[src/rtl/rr_shi_seq.sv]
// rr_shi_seq: command sequencer driving the 256-bit load/shift register (load, bit-shift, rotate-unload, clear)
module rr_shi_seq #(
  parameter int WORDS = 8,
  parameter int CNT_W = 9
) (
  input  logic             clk,
  input  logic             rst,
  input  logic             cmd_valid,
  output logic             cmd_ready,
  input  logic [1:0]       cmd,
  input  logic [CNT_W-1:0] cmd_arg,
  input  logic [31:0]      in_data,
  input  logic             in_valid,
  output logic             in_ready,
  output logic [31:0]      out_data,
  output logic             out_valid,
  input  logic             out_ready,
  input  logic             shift_bit,
  output logic             shift_req,
  output logic             shift_out,
  output logic             done,
  output logic [31:0]      sr_regin,
  output logic             sr_we,
  output logic             sr_sel_rs,
  output logic             sr_bit256,
  output logic             sr_set,
  input  logic [31:0]      sr_regout
);
  localparam int WW = $clog2(WORDS);
  localparam logic [CNT_W-1:0] MAXB = CNT_W'(WORDS * 32);
  typedef enum logic [2:0] {IDLE, LOAD, SHIFT, UNLOAD, CLEAR} state_t;
  state_t state, state_n;
  logic [WW-1:0] wcnt, wcnt_n;
  logic [CNT_W-1:0] bcnt, bcnt_n;
  logic done_n, in_hs, out_hs, last_w;
  assign in_hs  = state == LOAD && in_valid;
  assign out_hs = state == UNLOAD && out_ready;
  assign last_w = wcnt == WW'(WORDS - 1);
  always_ff @(posedge clk)
    if (rst) begin
      state <= IDLE;
      wcnt  <= '0;
      bcnt  <= '0;
      done  <= 1'b0;
    end else begin
      state <= state_n;
      wcnt  <= wcnt_n;
      bcnt  <= bcnt_n;
      done  <= done_n;
    end
  always_comb begin
    state_n = state;
    wcnt_n  = wcnt;
    bcnt_n  = bcnt;
    done_n  = 1'b0;
    case (state)
      IDLE: if (cmd_valid) begin
        wcnt_n  = '0;
        bcnt_n  = cmd_arg > MAXB ? MAXB : cmd_arg;
        state_n = cmd == 2'b00 ? LOAD : cmd == 2'b01 ? (cmd_arg == '0 ? IDLE : SHIFT) : cmd == 2'b10 ? UNLOAD : CLEAR;
        done_n  = cmd == 2'b01 && cmd_arg == '0;
      end
      LOAD, UNLOAD: if (in_hs || out_hs) begin
        wcnt_n  = wcnt + 1'b1;
        state_n = last_w ? IDLE : state;
        done_n  = last_w;
      end
      SHIFT: begin
        bcnt_n  = bcnt - 1'b1;
        state_n = bcnt == CNT_W'(1) ? IDLE : SHIFT;
        done_n  = bcnt == CNT_W'(1);
      end
      CLEAR: begin
        state_n = IDLE;
        done_n  = 1'b1;
      end
      default: state_n = IDLE;
    endcase
  end
  assign cmd_ready = state == IDLE;
  assign in_ready  = state == LOAD;
  assign out_valid = state == UNLOAD;
  assign out_data  = out_valid ? sr_regout : '0;
  assign shift_req = state == SHIFT;
  assign shift_out = shift_req & sr_regout[0];
  assign sr_we     = in_hs | out_hs | shift_req | (state == CLEAR);
  assign sr_sel_rs = shift_req;
  assign sr_bit256 = shift_req & shift_bit;
  assign sr_set    = state == CLEAR;
  assign sr_regin  = in_hs ? in_data : out_hs ? sr_regout : '0;
endmodule
[config.mk]
export PLATFORM = ihp-sg13g2
export DESIGN_NAME = rr_shi_seq
export DESIGN_NICKNAME = d
export VERILOG_FILES = /design/src/rtl/rr_shi_seq.sv
export SDC_FILE = /design/constraint.sdc
export NUM_CORES = 1
export LEC_CHECK = 0
export BUFFER_PORTS_ARGS = -buffer_cell sg13g2_buf_2
export CORE_UTILIZATION = 39
export CTS_BUF_LIST = sg13g2_buf_8
export DETAILED_ROUTE_END_ITERATION = 6
export PLACE_DENSITY = 0.8
export RECOVER_POWER = 100
export SYNTH_ARGS = -nofsm -noshare
export SYNTH_HDL_FRONTEND = slang
export SYNTH_SLANG_ARGS = --single-unit
[constraint.sdc]
create_clock -name clk -period 1 [get_ports clk]
set_clock_uncertainty 0.1 [all_clocks]
set_input_delay 0.1 -clock clk [delete_from_list [all_inputs] [get_ports clk]]
set_output_delay 0.1 -clock clk [all_outputs]
set_load 0.02 [all_outputs]
==> results.json, run 1 <==
{
  "drt_iter0_drc": 520,
  "p_per_area_nw_per_um2": 423,
  "arrival_ns": 1.16,
  "port_buffers": 154,
  "leakagePower_uw": 0.152,
  "worstHoldPathType": "in2reg",
  "grt_first_pass_wirelength_mm": 24.1,
  "synthSimpleGateAreaFrac_pct": 33.3,
  "cts.sinks": 16,
  "p_sw_uw": 953,
  "crit_path_end_kind": "primary output",
  "dieArea_um2": 15000,
  "grt.overflow.total": 0,
  "fanout_violations": 0,
  "whs_ns": 0.0718,
  "cts_root_buf": "buf_8",
  "setup_slack_ns": -0.361,
  "clk_latency_ns": 0.14,
  "synthCells": 254,
  "synth-xor-area-share_pct": 1.47,
  "max_freq_mhz": 735,
  "grt_start_max_net_pins": 9,
  "finalWirelength_mm": 21.4,
  "layout_min_cycle_time_ns": 1.36,
  "ys_top_cells_by_area": "dfrbpq_1 (26%), a22oi_1 (13%), and2_1 (12%), inv_1 (7.3%), a21oi_1 (4.9%)",
  "synth_compound_area_share_pct": 25.1,
  "grt_pass1_vias": 3007,
  "slew_violations": 0,
  "track_usage_pct": 15.1,
  "r2r_end": "state[1]$_SDFFE_PP0P_",
  "antenna_left": 0,
  "r2r_setup_slack_ns": -0.30,
  "start_kind": "register",
  "syn2layout_area_growth_pct": 135,
  "cts_buffers": 5,
  "drive_above_1_share_pct": 57.7,
  "max_slew_margin_pct": 91.1,
  "cp.required_ns": 0.80,
  "drc": 0,
  "post_drt_via_cell_ratio": 7.06,
  "routedWlPerCell_um": 42.1,
  "fp.dieW_um": 122,
  "seq_area_um2": 791,
  "comb_power_share_pct": 46.3,
  "cts_tree": "built",
  "dr_wl_metal3_mm": 8.68,
  "rsz0062_at_grt": "yes",
  "hpwl_mm": 10.1,
  "yosysTopAreaCell": "dfrbpq_1",
  "timing.rr.start": "state[0]$_SDFFE_PP0P_",
  "routed-wl-metal4_mm": 3.83,
  "synth_cell_types": 29,
  "initial_core_util_pct": 41.1,
  "crit_end": "sr_regin[10]",
  "cap_violations": 0,
  "vias": 3588,
  "n_tap_cell": 0,
  "worstSetupStartpoint": "state[0]$_SDFFE_PP0P_",
  "yosysWarnings": 1,
  "status": "complete, but fails checks",
  "worst_pin_slew_ns": 0.222,
  "worstPathMaxFanout": 8,
  "antenna_found_initial": 0,
  "swShare_pct": 32.2,
  "fp.dieH_um": 122,
  "ys_seq_elements": 16,
  "path_clk_slew_ns": 0.03,
  "io_pins": 155,
  "fin_area_um2": 7000,
  "antennaDiodeCount": 0,
  "hold_viol": 0,
  "cts_buffer_depth": 2,
  "crit_type": "reg2out",
  "power_frac_seq_pct": 33.2,
  "rows": 22,
  "worstRegToRegCells": 7,
  "core_um2": 7220,
  "finalNetCount": 588,
  "intPower_uw": 2010,
  "yosys.area.top_type_share_pct": 26.4,
  "first_pass_iters": 4,
  "synth_comb_area_leader": "simple AND/OR/NAND/NOR gates",
  "wl_metal2_mm": 8.75,
  "violations": "setup timing",
  "place.gp.congestion": 0.503,
  "avgSynthCellArea_um2": 11.7,
  "setup_viol": 89,
  "synthesis.area_um2": 2970,
  "multi_input_area_um2": 1950,
  "synth.area.mux_share_pct": 1.22,
  "placed_area_um2": 5090,
  "finalCritPeriodShare_pct": 136,
  "clkPwrFrac_pct": 20.4,
  "yosysSeqAreaShare_pct": 26.4,
  "fillers": 77,
  "vdd.ir_drop.worst_uv": 8140,
  "h-tree-depth": 2
}
==> how the worst min path moves through the flow <==
stage / startpoint / endpoint / slack [ns] / cells after the start
final: rst / bcnt[8]$_SDFFE_PP0P_ / 0.07 / 2
after global routing: rst / bcnt[8]$_SDFFE_PP0P_ / 0.07 / 2
after CTS: cmd[0] / state[2]$_SDFFE_PP0P_ / 0.06 / 3
after detailed placement: cmd[1] / state[2]$_SDFFE_PP0P_ / 0.19 / 3
after global placement: cmd[1] / state[2]$_SDFFE_PP0P_ / 0.18 / 3
after floorplan: rst / wcnt[1]$_SDFFE_PP0P_ / 0.06 / 1
==> final cells by class <==
| cell class | count | area share [%] |
|---|---|---|
| clock buffer | 5 | 1.69 |
| clock inverter | 3 | 0.233 |
| tie | 16 | 1.66 |
| sequential | 16 | 11.3 |
| multi-input combinational | 180 | 27.8 |
| inverter | 40 | 3.94 |
| timing repair buffer | 248 | 53.3 |
==> power by group through the flow <==
| stage | registers, µW | clock network, µW | logic, µW |
|---|---|---|---|
| after CTS | 971 | 584 | 1040 |
| after floorplan | 977 | 0 | 445 |
| after global placement | 976 | 0 | 803 |
| after global routing | 983 | 626 | 1410 |
| after detailed placement | 977 | 0 | 819 |
| final | 984 | 604 | 1370 |
==> flip-flops by register name, summed over array words and instances, names as in the netlist <==
name,flops
done,1
bcnt,9
state,3
wcnt,3
==> cells in the mapped netlist, drive strengths merged <==
cell type / instances
buf: 17
a22oi: 36
nor2b: 3
nand2: 6
o21ai: 14
or4: 1
nor2: 13
tiehi: 1
nand4: 5
nor3: 7
dfrbpq: 16
and2: 39
inv: 40
and4: 2
xor2: 3
and3: 6
nand3: 7
a21oi: 16
mux2: 2
nand2b: 4
a221oi: 3
a21o: 3
nor4: 6
or2: 4
==> per-stage QoR <==
stage                     std cells  setup WS [ns]  util, %  TNS [ns]  total power (µW)
after floorplan                 269        -0.0201        -    -0.768              1420
after detailed placement        475         -0.119     70.4     -5.00              1800
after global routing            508         -0.388     96.8    -24.75              3020
after CTS                       497         -0.211     89.0    -12.87              2590
final                           508         -0.361     96.8    -22.31              2960
after global placement          475        -0.0931     70.4     -3.47              1780
==> per-layer routing <==
metal   global-route usage [%]  share of wire, %
Metal2                    40.3                41
Metal3                    19.7                41
Metal4                    3.39                18
Metal5                       0              0.59
==> cells by family (layout without fill, tap and decap cells) <==
group                     after synthesis  in the layout
DFF                                    16             16
other                                   1             16
buffers and inverters                  57            296
muxes                                   2              2
xor gates and xnor gates                3              3
and+or+nand+nor                       103            103
AOI/OAI and AO/OA                      72             72
==> repair_timing <==
item	in CTS	in global routing
gates resized for setup	97	52
setup endpoints to repair	89	89
hold buffers	0	0
pin swaps	68	35
setup buffers	14	14
==> cell usage in the layout (no fill, tap or decap), types with 11 or more instances in the layout <==
cell	synthesis	routed
buf_2	14	99
buf_8	0	90
buf_1	3	52
a22oi_1	36	36
and2_2	0	34
inv_2	0	32
tiehi	1	16
o21ai_1	14	14
a21oi_1	16	12
dfrbpq_1	16	12
inv_1	40	11
==> critical path: stages (launching register included) <==
cell,delay (ns)
dfrbpq_2,0.19
nor2b_2,0.15
and3_2,0.26
buf_4,0.16
a22oi_1,0.11
inv_2,0.07
buf_8,0.08
Note: power is estimated with default switching activity, not from simulation.
==> run 2: changes to the inputs <==
--- a/config.mk
+++ b/config.mk
@@ -6,10 +6,13 @@
 export NUM_CORES = 1
 export LEC_CHECK = 0
 export BUFFER_PORTS_ARGS = -buffer_cell sg13g2_buf_2
-export CORE_UTILIZATION = 39
+export CELL_PAD_IN_SITES_DETAIL_PLACEMENT = 1
+export CELL_PAD_IN_SITES_GLOBAL_PLACEMENT = 2
+export CORE_ASPECT_RATIO = 2
+export CORE_UTILIZATION = 19
 export CTS_BUF_LIST = sg13g2_buf_8
 export DETAILED_ROUTE_END_ITERATION = 6
-export PLACE_DENSITY = 0.8
+export PLACE_DENSITY_LB_ADDON = 0.1
 export RECOVER_POWER = 100
 export SYNTH_ARGS = -nofsm -noshare
 export SYNTH_HDL_FRONTEND = slang
==> run 2 against run 1 <==
The flow still finishes with violations (setup timing); die area grew 75%; combinational power fell by 12%; clock power shrank 2%; sequential power fell by 1%; sequential share of layout area increased by 0.23 points; routed wire length fell by 27%; count of clock-buffer cells in the layout stayed put; power fell by 6.2%; critical path type unchanged; largest power group unchanged.
==> results.json, run 2 (same netlist as run 1, synthesis figures left out) <==
{
  "finalCritPeriodShare_pct": 125,
  "timing.rr.start": "state[0]$_SDFFE_PP0P_",
  "grt_first_pass_wirelength_mm": 22.4,
  "grt.overflow.total": 0,
  "antenna_left": 0,
  "p_per_area_nw_per_um2": 404,
  "vias": 2661,
  "worst_pin_slew_ns": 0.208,
  "fanout_violations": 0,
  "track_usage_pct": 7.97,
  "setup_tns_ns": -14.04,
  "cap_violations": 0,
  "cp.required_ns": 0.80,
  "finalWirelength_mm": 15.6,
  "hpwl_mm": 12.8,
  "path_common_cell": "buf_8",
  "swShare_pct": 28.8,
  "core_um2": 15300,
  "setup_slack_ns": -0.247,
  "status": "complete, but fails checks",
  "io_pins": 155,
  "cts_tree": "built",
  "seq_area_um2": 793,
  "p_sw_uw": 800,
  "finalNetCount": 584,
  "crit_type": "reg2out",
  "antenna_found_initial": 0,
  "port_buffers": 154,
  "final_cell_mix": "buf_2 (101), buf_8 (98), buf_1 (44)",
  "antennaDiodeCount": 0,
  "leakagePower_uw": 0.566,
  "first_pass_iters": 4,
  "power_frac_seq_pct": 35.1,
  "dieArea_um2": 26200,
  "drc": 0,
  "h-tree-depth": 2,
  "post_drt_via_cell_ratio": 5.28,
  "fillers": 1103,
  "intPower_uw": 1980,
  "vdd.ir_drop.worst_uv": 6790,
  "cts_buffer_depth": 2,
  "fin_area_um2": 6870,
  "n_tap_cell": 0,
  "cts.sinks": 16,
  "multi_input_area_um2": 1950,
  "worstHoldPathType": "in2reg",
  "comb_power_share_pct": 43.6,
  "final_common_cell": "buf_2",
  "worstSetupStartpoint": "state[0]$_SDFFE_PP0P_",
  "clk_latency_ns": 0.14,
  "rsz0062_at_grt": "yes",
  "clkPwrFrac_pct": 21.3,
  "path_buf_inv": 4,
  "cp_num_cells": 7,
  "crit_chain": "nor2b_2 > and3_1 > buf_8 > buf_2 > a22oi_1 > inv_1 > buf_8",
  "syn2layout_area_growth_pct": 131,
  "crit_end": "sr_regin[31]",
  "r2r_end": "bcnt[8]$_SDFFE_PP0P_",
  "drt_iter0_drc": 102,
  "slowest_delay_ns": 0.18,
  "cpMaxStageDelayCell": "dfrbpq_2",
  "whs_ns": 0.00973,
  "worstRegToRegCells": 8,
  "place.gp.congestion": 0.608,
  "cp_top_family": "buffers and inverters",
  "fp.dieW_um": 123,
  "cts_hold_buf": 0,
  "reg_top3": "bcnt x9, state x3, wcnt x3",
  "cts_root_buf": "buf_8",
  "path_clk_slew_ns": 0.03,
  "largest_register_ffs": 9,
  "setup_viol": 87,
  "cts_buffers": 5,
  "rows": 46,
  "fp.dieH_um": 212,
  "violations": "setup timing",
  "r2r_setup_slack_ns": -0.17,
  "arrival_ns": 1.05,
  "largest_register": "bcnt",
  "drive_above_1_share_pct": 57.5,
  "grt_start_max_net_pins": 9,
  "layout_min_cycle_time_ns": 1.25,
  "initial_core_util_pct": 19.5,
  "worstPathMaxFanout": 7,
  "crit_path_end_kind": "primary output",
  "max_freq_mhz": 802,
  "start_kind": "register",
  "slew_violations": 0,
  "placed_area_um2": 5230,
  "grt_pass1_vias": 2727,
  "max_slew_margin_pct": 91.7,
  "hold_viol": 0,
  "routedWlPerCell_um": 31.0
}
run 2: stage by stage:
step | power (µW) | setup WS [ns] | utilization, % | cells
after floorplan | 1420 | -0.0201 | - | 269
after global placement | 1880 | -0.164 | 34.2 | 480
after detailed placement | 1880 | -0.167 | 34.2 | 480
after CTS | 2710 | -0.231 | 43.5 | 495
after global routing | 2910 | -0.317 | 45.0 | 504
final | 2780 | -0.247 | 45.0 | 504
run 2: worst min-delay path by stage:
stage	cells after the start	slack, ns	from	end
3_5_place_dp	2	0.17	rst	wcnt[0]$_SDFFE_PP0P_
4_1_cts	2	0.006	rst	wcnt[0]$_SDFFE_PP0P_
3_3_place_gp	2	0.16	rst	wcnt[0]$_SDFFE_PP0P_
2_1_floorplan	1	0.06	rst	wcnt[1]$_SDFFE_PP0P_
5_1_grt	2	0.01	rst	wcnt[0]$_SDFFE_PP0P_
6_report	2	0.01	rst	wcnt[0]$_SDFFE_PP0P_
run 2: worst reg2reg max path, stage by stage (launching register included):
cell      delay (ns)
dfrbpq_2        0.18
buf_1           0.08
buf_2           0.09
nor2_2          0.08
buf_2           0.11
buf_1           0.07
and4_1          0.16
a21o_1          0.11
a221oi_1        0.07
run 2: area by class of cell:
type,instances,share of cell area (%)
timing repair buffer,244,52.5
multi-input combinational,180,28.3
sequential,16,11.5
inverter,40,3.99
clock buffer,5,1.72
tie,16,1.69
clock inverter,3,0.238
run 2: layer usage:
layer   global-route usage, %  wire length [µm]  vias up
Metal1                      -                 -     1376
Metal5                      0                 0        -
Metal4                      0               244        0
Metal2                   21.4              8640     1248
Metal3                   11.7              6740       37
run 2: power by group through the flow:
stage / clock (µW) / combinational (µW) / sequential [µW]
global placement: 0 / 896 / 981
CTS: 609 / 1130 / 975
finish: 592 / 1210 / 974
detailed placement: 0 / 897 / 981
global route: 639 / 1290 / 981
floorplan: 0 / 445 / 977
run 2: what timing repair did:
| action | 4_1_cts | 5_1_grt |
|---|---|---|
| cloned | 0 | 0 |
| resized for setup | 110 | 18 |
| pin swaps | 68 | 23 |
| setup endpoints to repair | 89 | 89 |
| setup buffers | 8 | 9 |
==> run 3: changes to the inputs <==
--- a/config.mk
+++ b/config.mk
@@ -8,7 +8,7 @@
 export BUFFER_PORTS_ARGS = -buffer_cell sg13g2_buf_2
 export CELL_PAD_IN_SITES_DETAIL_PLACEMENT = 1
 export CELL_PAD_IN_SITES_GLOBAL_PLACEMENT = 2
-export CORE_ASPECT_RATIO = 2
+export CORE_ASPECT_RATIO = 0.7
 export CORE_UTILIZATION = 19
 export CTS_BUF_LIST = sg13g2_buf_8
 export DETAILED_ROUTE_END_ITERATION = 6
==> run 3 against run 2 <==
The run still ends with setup timing unresolved; non-clock buffer count down 6; clock power down 3%; critical path type unchanged; final cell count fell by 1.6%; count of clock-buffer cells in the layout unchanged; sequential share of layout area rose by 1.1 points; critical path depth unchanged; worst setup slack improved by 0.036 ns; largest power group unchanged.
==> results.json, run 3 (same netlist as run 1, synthesis figures left out) <==
{
  "drt_iter0_drc": 107,
  "fanout_violations": 0,
  "crit_path_end_kind": "primary output",
  "drc": 0,
  "hpwl_mm": 11.7,
  "whs_path_depth": 2,
  "path_clk_slew_ns": 0.03,
  "cpMaxStageDelayCell": "dfrbpq_2",
  "post_drt_via_cell_ratio": 5.08,
  "fin_area_um2": 6240,
  "grtUsagemetal2_pct": 17.0,
  "core_um2": 15200,
  "routedWlPerCell_um": 27.6,
  "crit_chain": "nor2b_2 > and3_1 > buf_8 > buf_16 > a22oi_1 > inv_2 > buf_8",
  "finalPower_uw": 2690,
  "p_per_area_nw_per_um2": 430,
  "setup_slack_ns": -0.210,
  "comb_power_share_pct": 42.2,
  "h-tree-depth": 2,
  "vias": 2518,
  "track_usage_pct": 7.09,
  "first_pass_iters": 4,
  "power_frac_seq_pct": 36.3,
  "syn2layout_area_growth_pct": 110,
  "path_buf_inv": 4,
  "slew_violations": 0,
  "worstHoldPathType": "in2reg",
  "fin_util_pct": 41.1,
  "top_usage_layer": "Metal2",
  "rsz0062_at_grt": "yes",
  "start_kind": "register",
  "multi_input_area_um2": 1930,
  "slowest_delay_ns": 0.18,
  "path_common_cell": "buf_8",
  "crit_type": "reg2out",
  "swShare_pct": 28.2,
  "r2r_setup_slack_ns": -0.20,
  "violations": "setup timing",
  "min-delay-start": "rst",
  "place.gp.congestion": 0.476,
  "use_metal4_pct": 0,
  "worstPathMaxFanout": 8,
  "p_sw_uw": 758,
  "initial_core_util_pct": 19.6,
  "cts_tree": "built",
  "timing.rr.start": "state[0]$_SDFFE_PP0P_",
  "worstRegToRegCells": 8,
  "final_common_cell": "buf_2",
  "antenna_found_initial": 0,
  "r2r_end": "bcnt[8]$_SDFFE_PP0P_",
  "antennaDiodeCount": 0,
  "worst_pin_slew_ns": 0.201,
  "vdd.ir_drop.worst_uv": 8180,
  "cp.required_ns": 0.80,
  "n_tap_cell": 0,
  "cts_buffer_depth": 2,
  "reg_top3": "bcnt x9, state x3, wcnt x3",
  "cts_hold_buf": 0,
  "drive_above_1_share_pct": 55.8,
  "max_freq_mhz": 826,
  "cts_root_buf": "buf_8",
  "port_buffers": 154,
  "whs_ns": 0.0480,
  "clk_latency_ns": 0.14,
  "fillers": 1134,
  "final_cell_mix": "buf_2 (131), buf_8 (58), buf_1 (47)",
  "min_to": "wcnt[0]$_SDFFE_PP0P_",
  "arrival_ns": 1.01,
  "grt_pass1_vias": 2848,
  "dieArea_um2": 25800,
  "cap_violations": 0,
  "largest_register_ffs": 9,
  "grtUsagemetal3_pct": 11.9,
  "cp_top_family": "simple AND/OR/NAND/NOR gates",
  "finalWirelength_mm": 13.7,
  "placed_area_um2": 5250,
  "fp.dieH_um": 140,
  "hold_viol": 0,
  "dp_slack_ns": -0.146,
  "setup_viol": 88,
  "layout_min_cycle_time_ns": 1.21,
  "finalNetCount": 578,
  "cts_buffers": 5,
  "grt_first_pass_wirelength_mm": 20.8,
  "cts.sinks": 16,
  "grt_start_max_net_pins": 9,
  "fp.dieW_um": 184,
  "status": "complete, but fails checks",
  "grt.overflow.total": 0,
  "rows": 27,
  "leakagePower_uw": 0.581,
  "clkPwrFrac_pct": 21.5,
  "finalCritPeriodShare_pct": 121,
  "largest_register": "bcnt",
  "seq_area_um2": 791,
  "intPower_uw": 1930,
  "max_slew_margin_pct": 92.0,
  "io_pins": 155,
  "antenna_left": 0
}
-- run 3: cell type report --
type | instances | share of cell area, %
clock buffers | 5 | 1.89
clock inverters | 1 | 0.0872
inverters | 40 | 4.36
multi-input cells | 180 | 31.0
tie cells | 16 | 1.86
repair buffers | 238 | 48.2
flip-flops and latches | 16 | 12.7
-- run 3: through the flow --
step	setup TNS, ns	instances
finish	-13.83	496
global route	-21.07	496
CTS	-14.27	498
detailed placement	-5.95	476
global placement	-4.09	476
floorplan	-0.768	269
-- run 3: timing repair --
item	4_1_cts	5_1_grt
setup buffers	17	0
endpoints found under the hold margin	0	0
resized for setup	61	10
endpoints found under the setup margin	88	89
pin swaps	23	17
-- run 3: power by group through the flow --
stage | clock (µW) | sequential (µW) | combinational (µW)
2_1_floorplan | 0 | 977 | 445
3_3_place_gp | 0 | 980 | 889
5_1_grt | 615 | 980 | 1240
6_report | 576 | 975 | 1130
3_5_place_dp | 0 | 981 | 897
4_1_cts | 588 | 973 | 1120
-- run 3: how the worst max path moves through the flow --
| stage | startpoint | endpoint | slack [ns] | cells after the start |
|---|---|---|---|---|
| after floorplan | state[0]$_SDFFE_PP0P_ | out_data[22] | -0.02 | 5 |
| after global placement | bcnt[3]$_SDFFE_PP0P_ | bcnt[7]$_SDFFE_PP0P_ | -0.11 | 4 |
| after detailed placement | bcnt[5]$_SDFFE_PP0P_ | bcnt[8]$_SDFFE_PP0P_ | -0.15 | 4 |
| after CTS | state[0]$_SDFFE_PP0P_ | sr_regin[21] | -0.22 | 7 |
| after global routing | state[0]$_SDFFE_PP0P_ | sr_regin[11] | -0.29 | 7 |
| final | state[0]$_SDFFE_PP0P_ | sr_regin[28] | -0.21 | 7 |
-- run 3: layer usage --
metal	up-vias	wire length, µm
Metal1	1360	-
Metal2	1152	7520
Metal3	6	6160
Metal4	0	13
Metal5	-	0
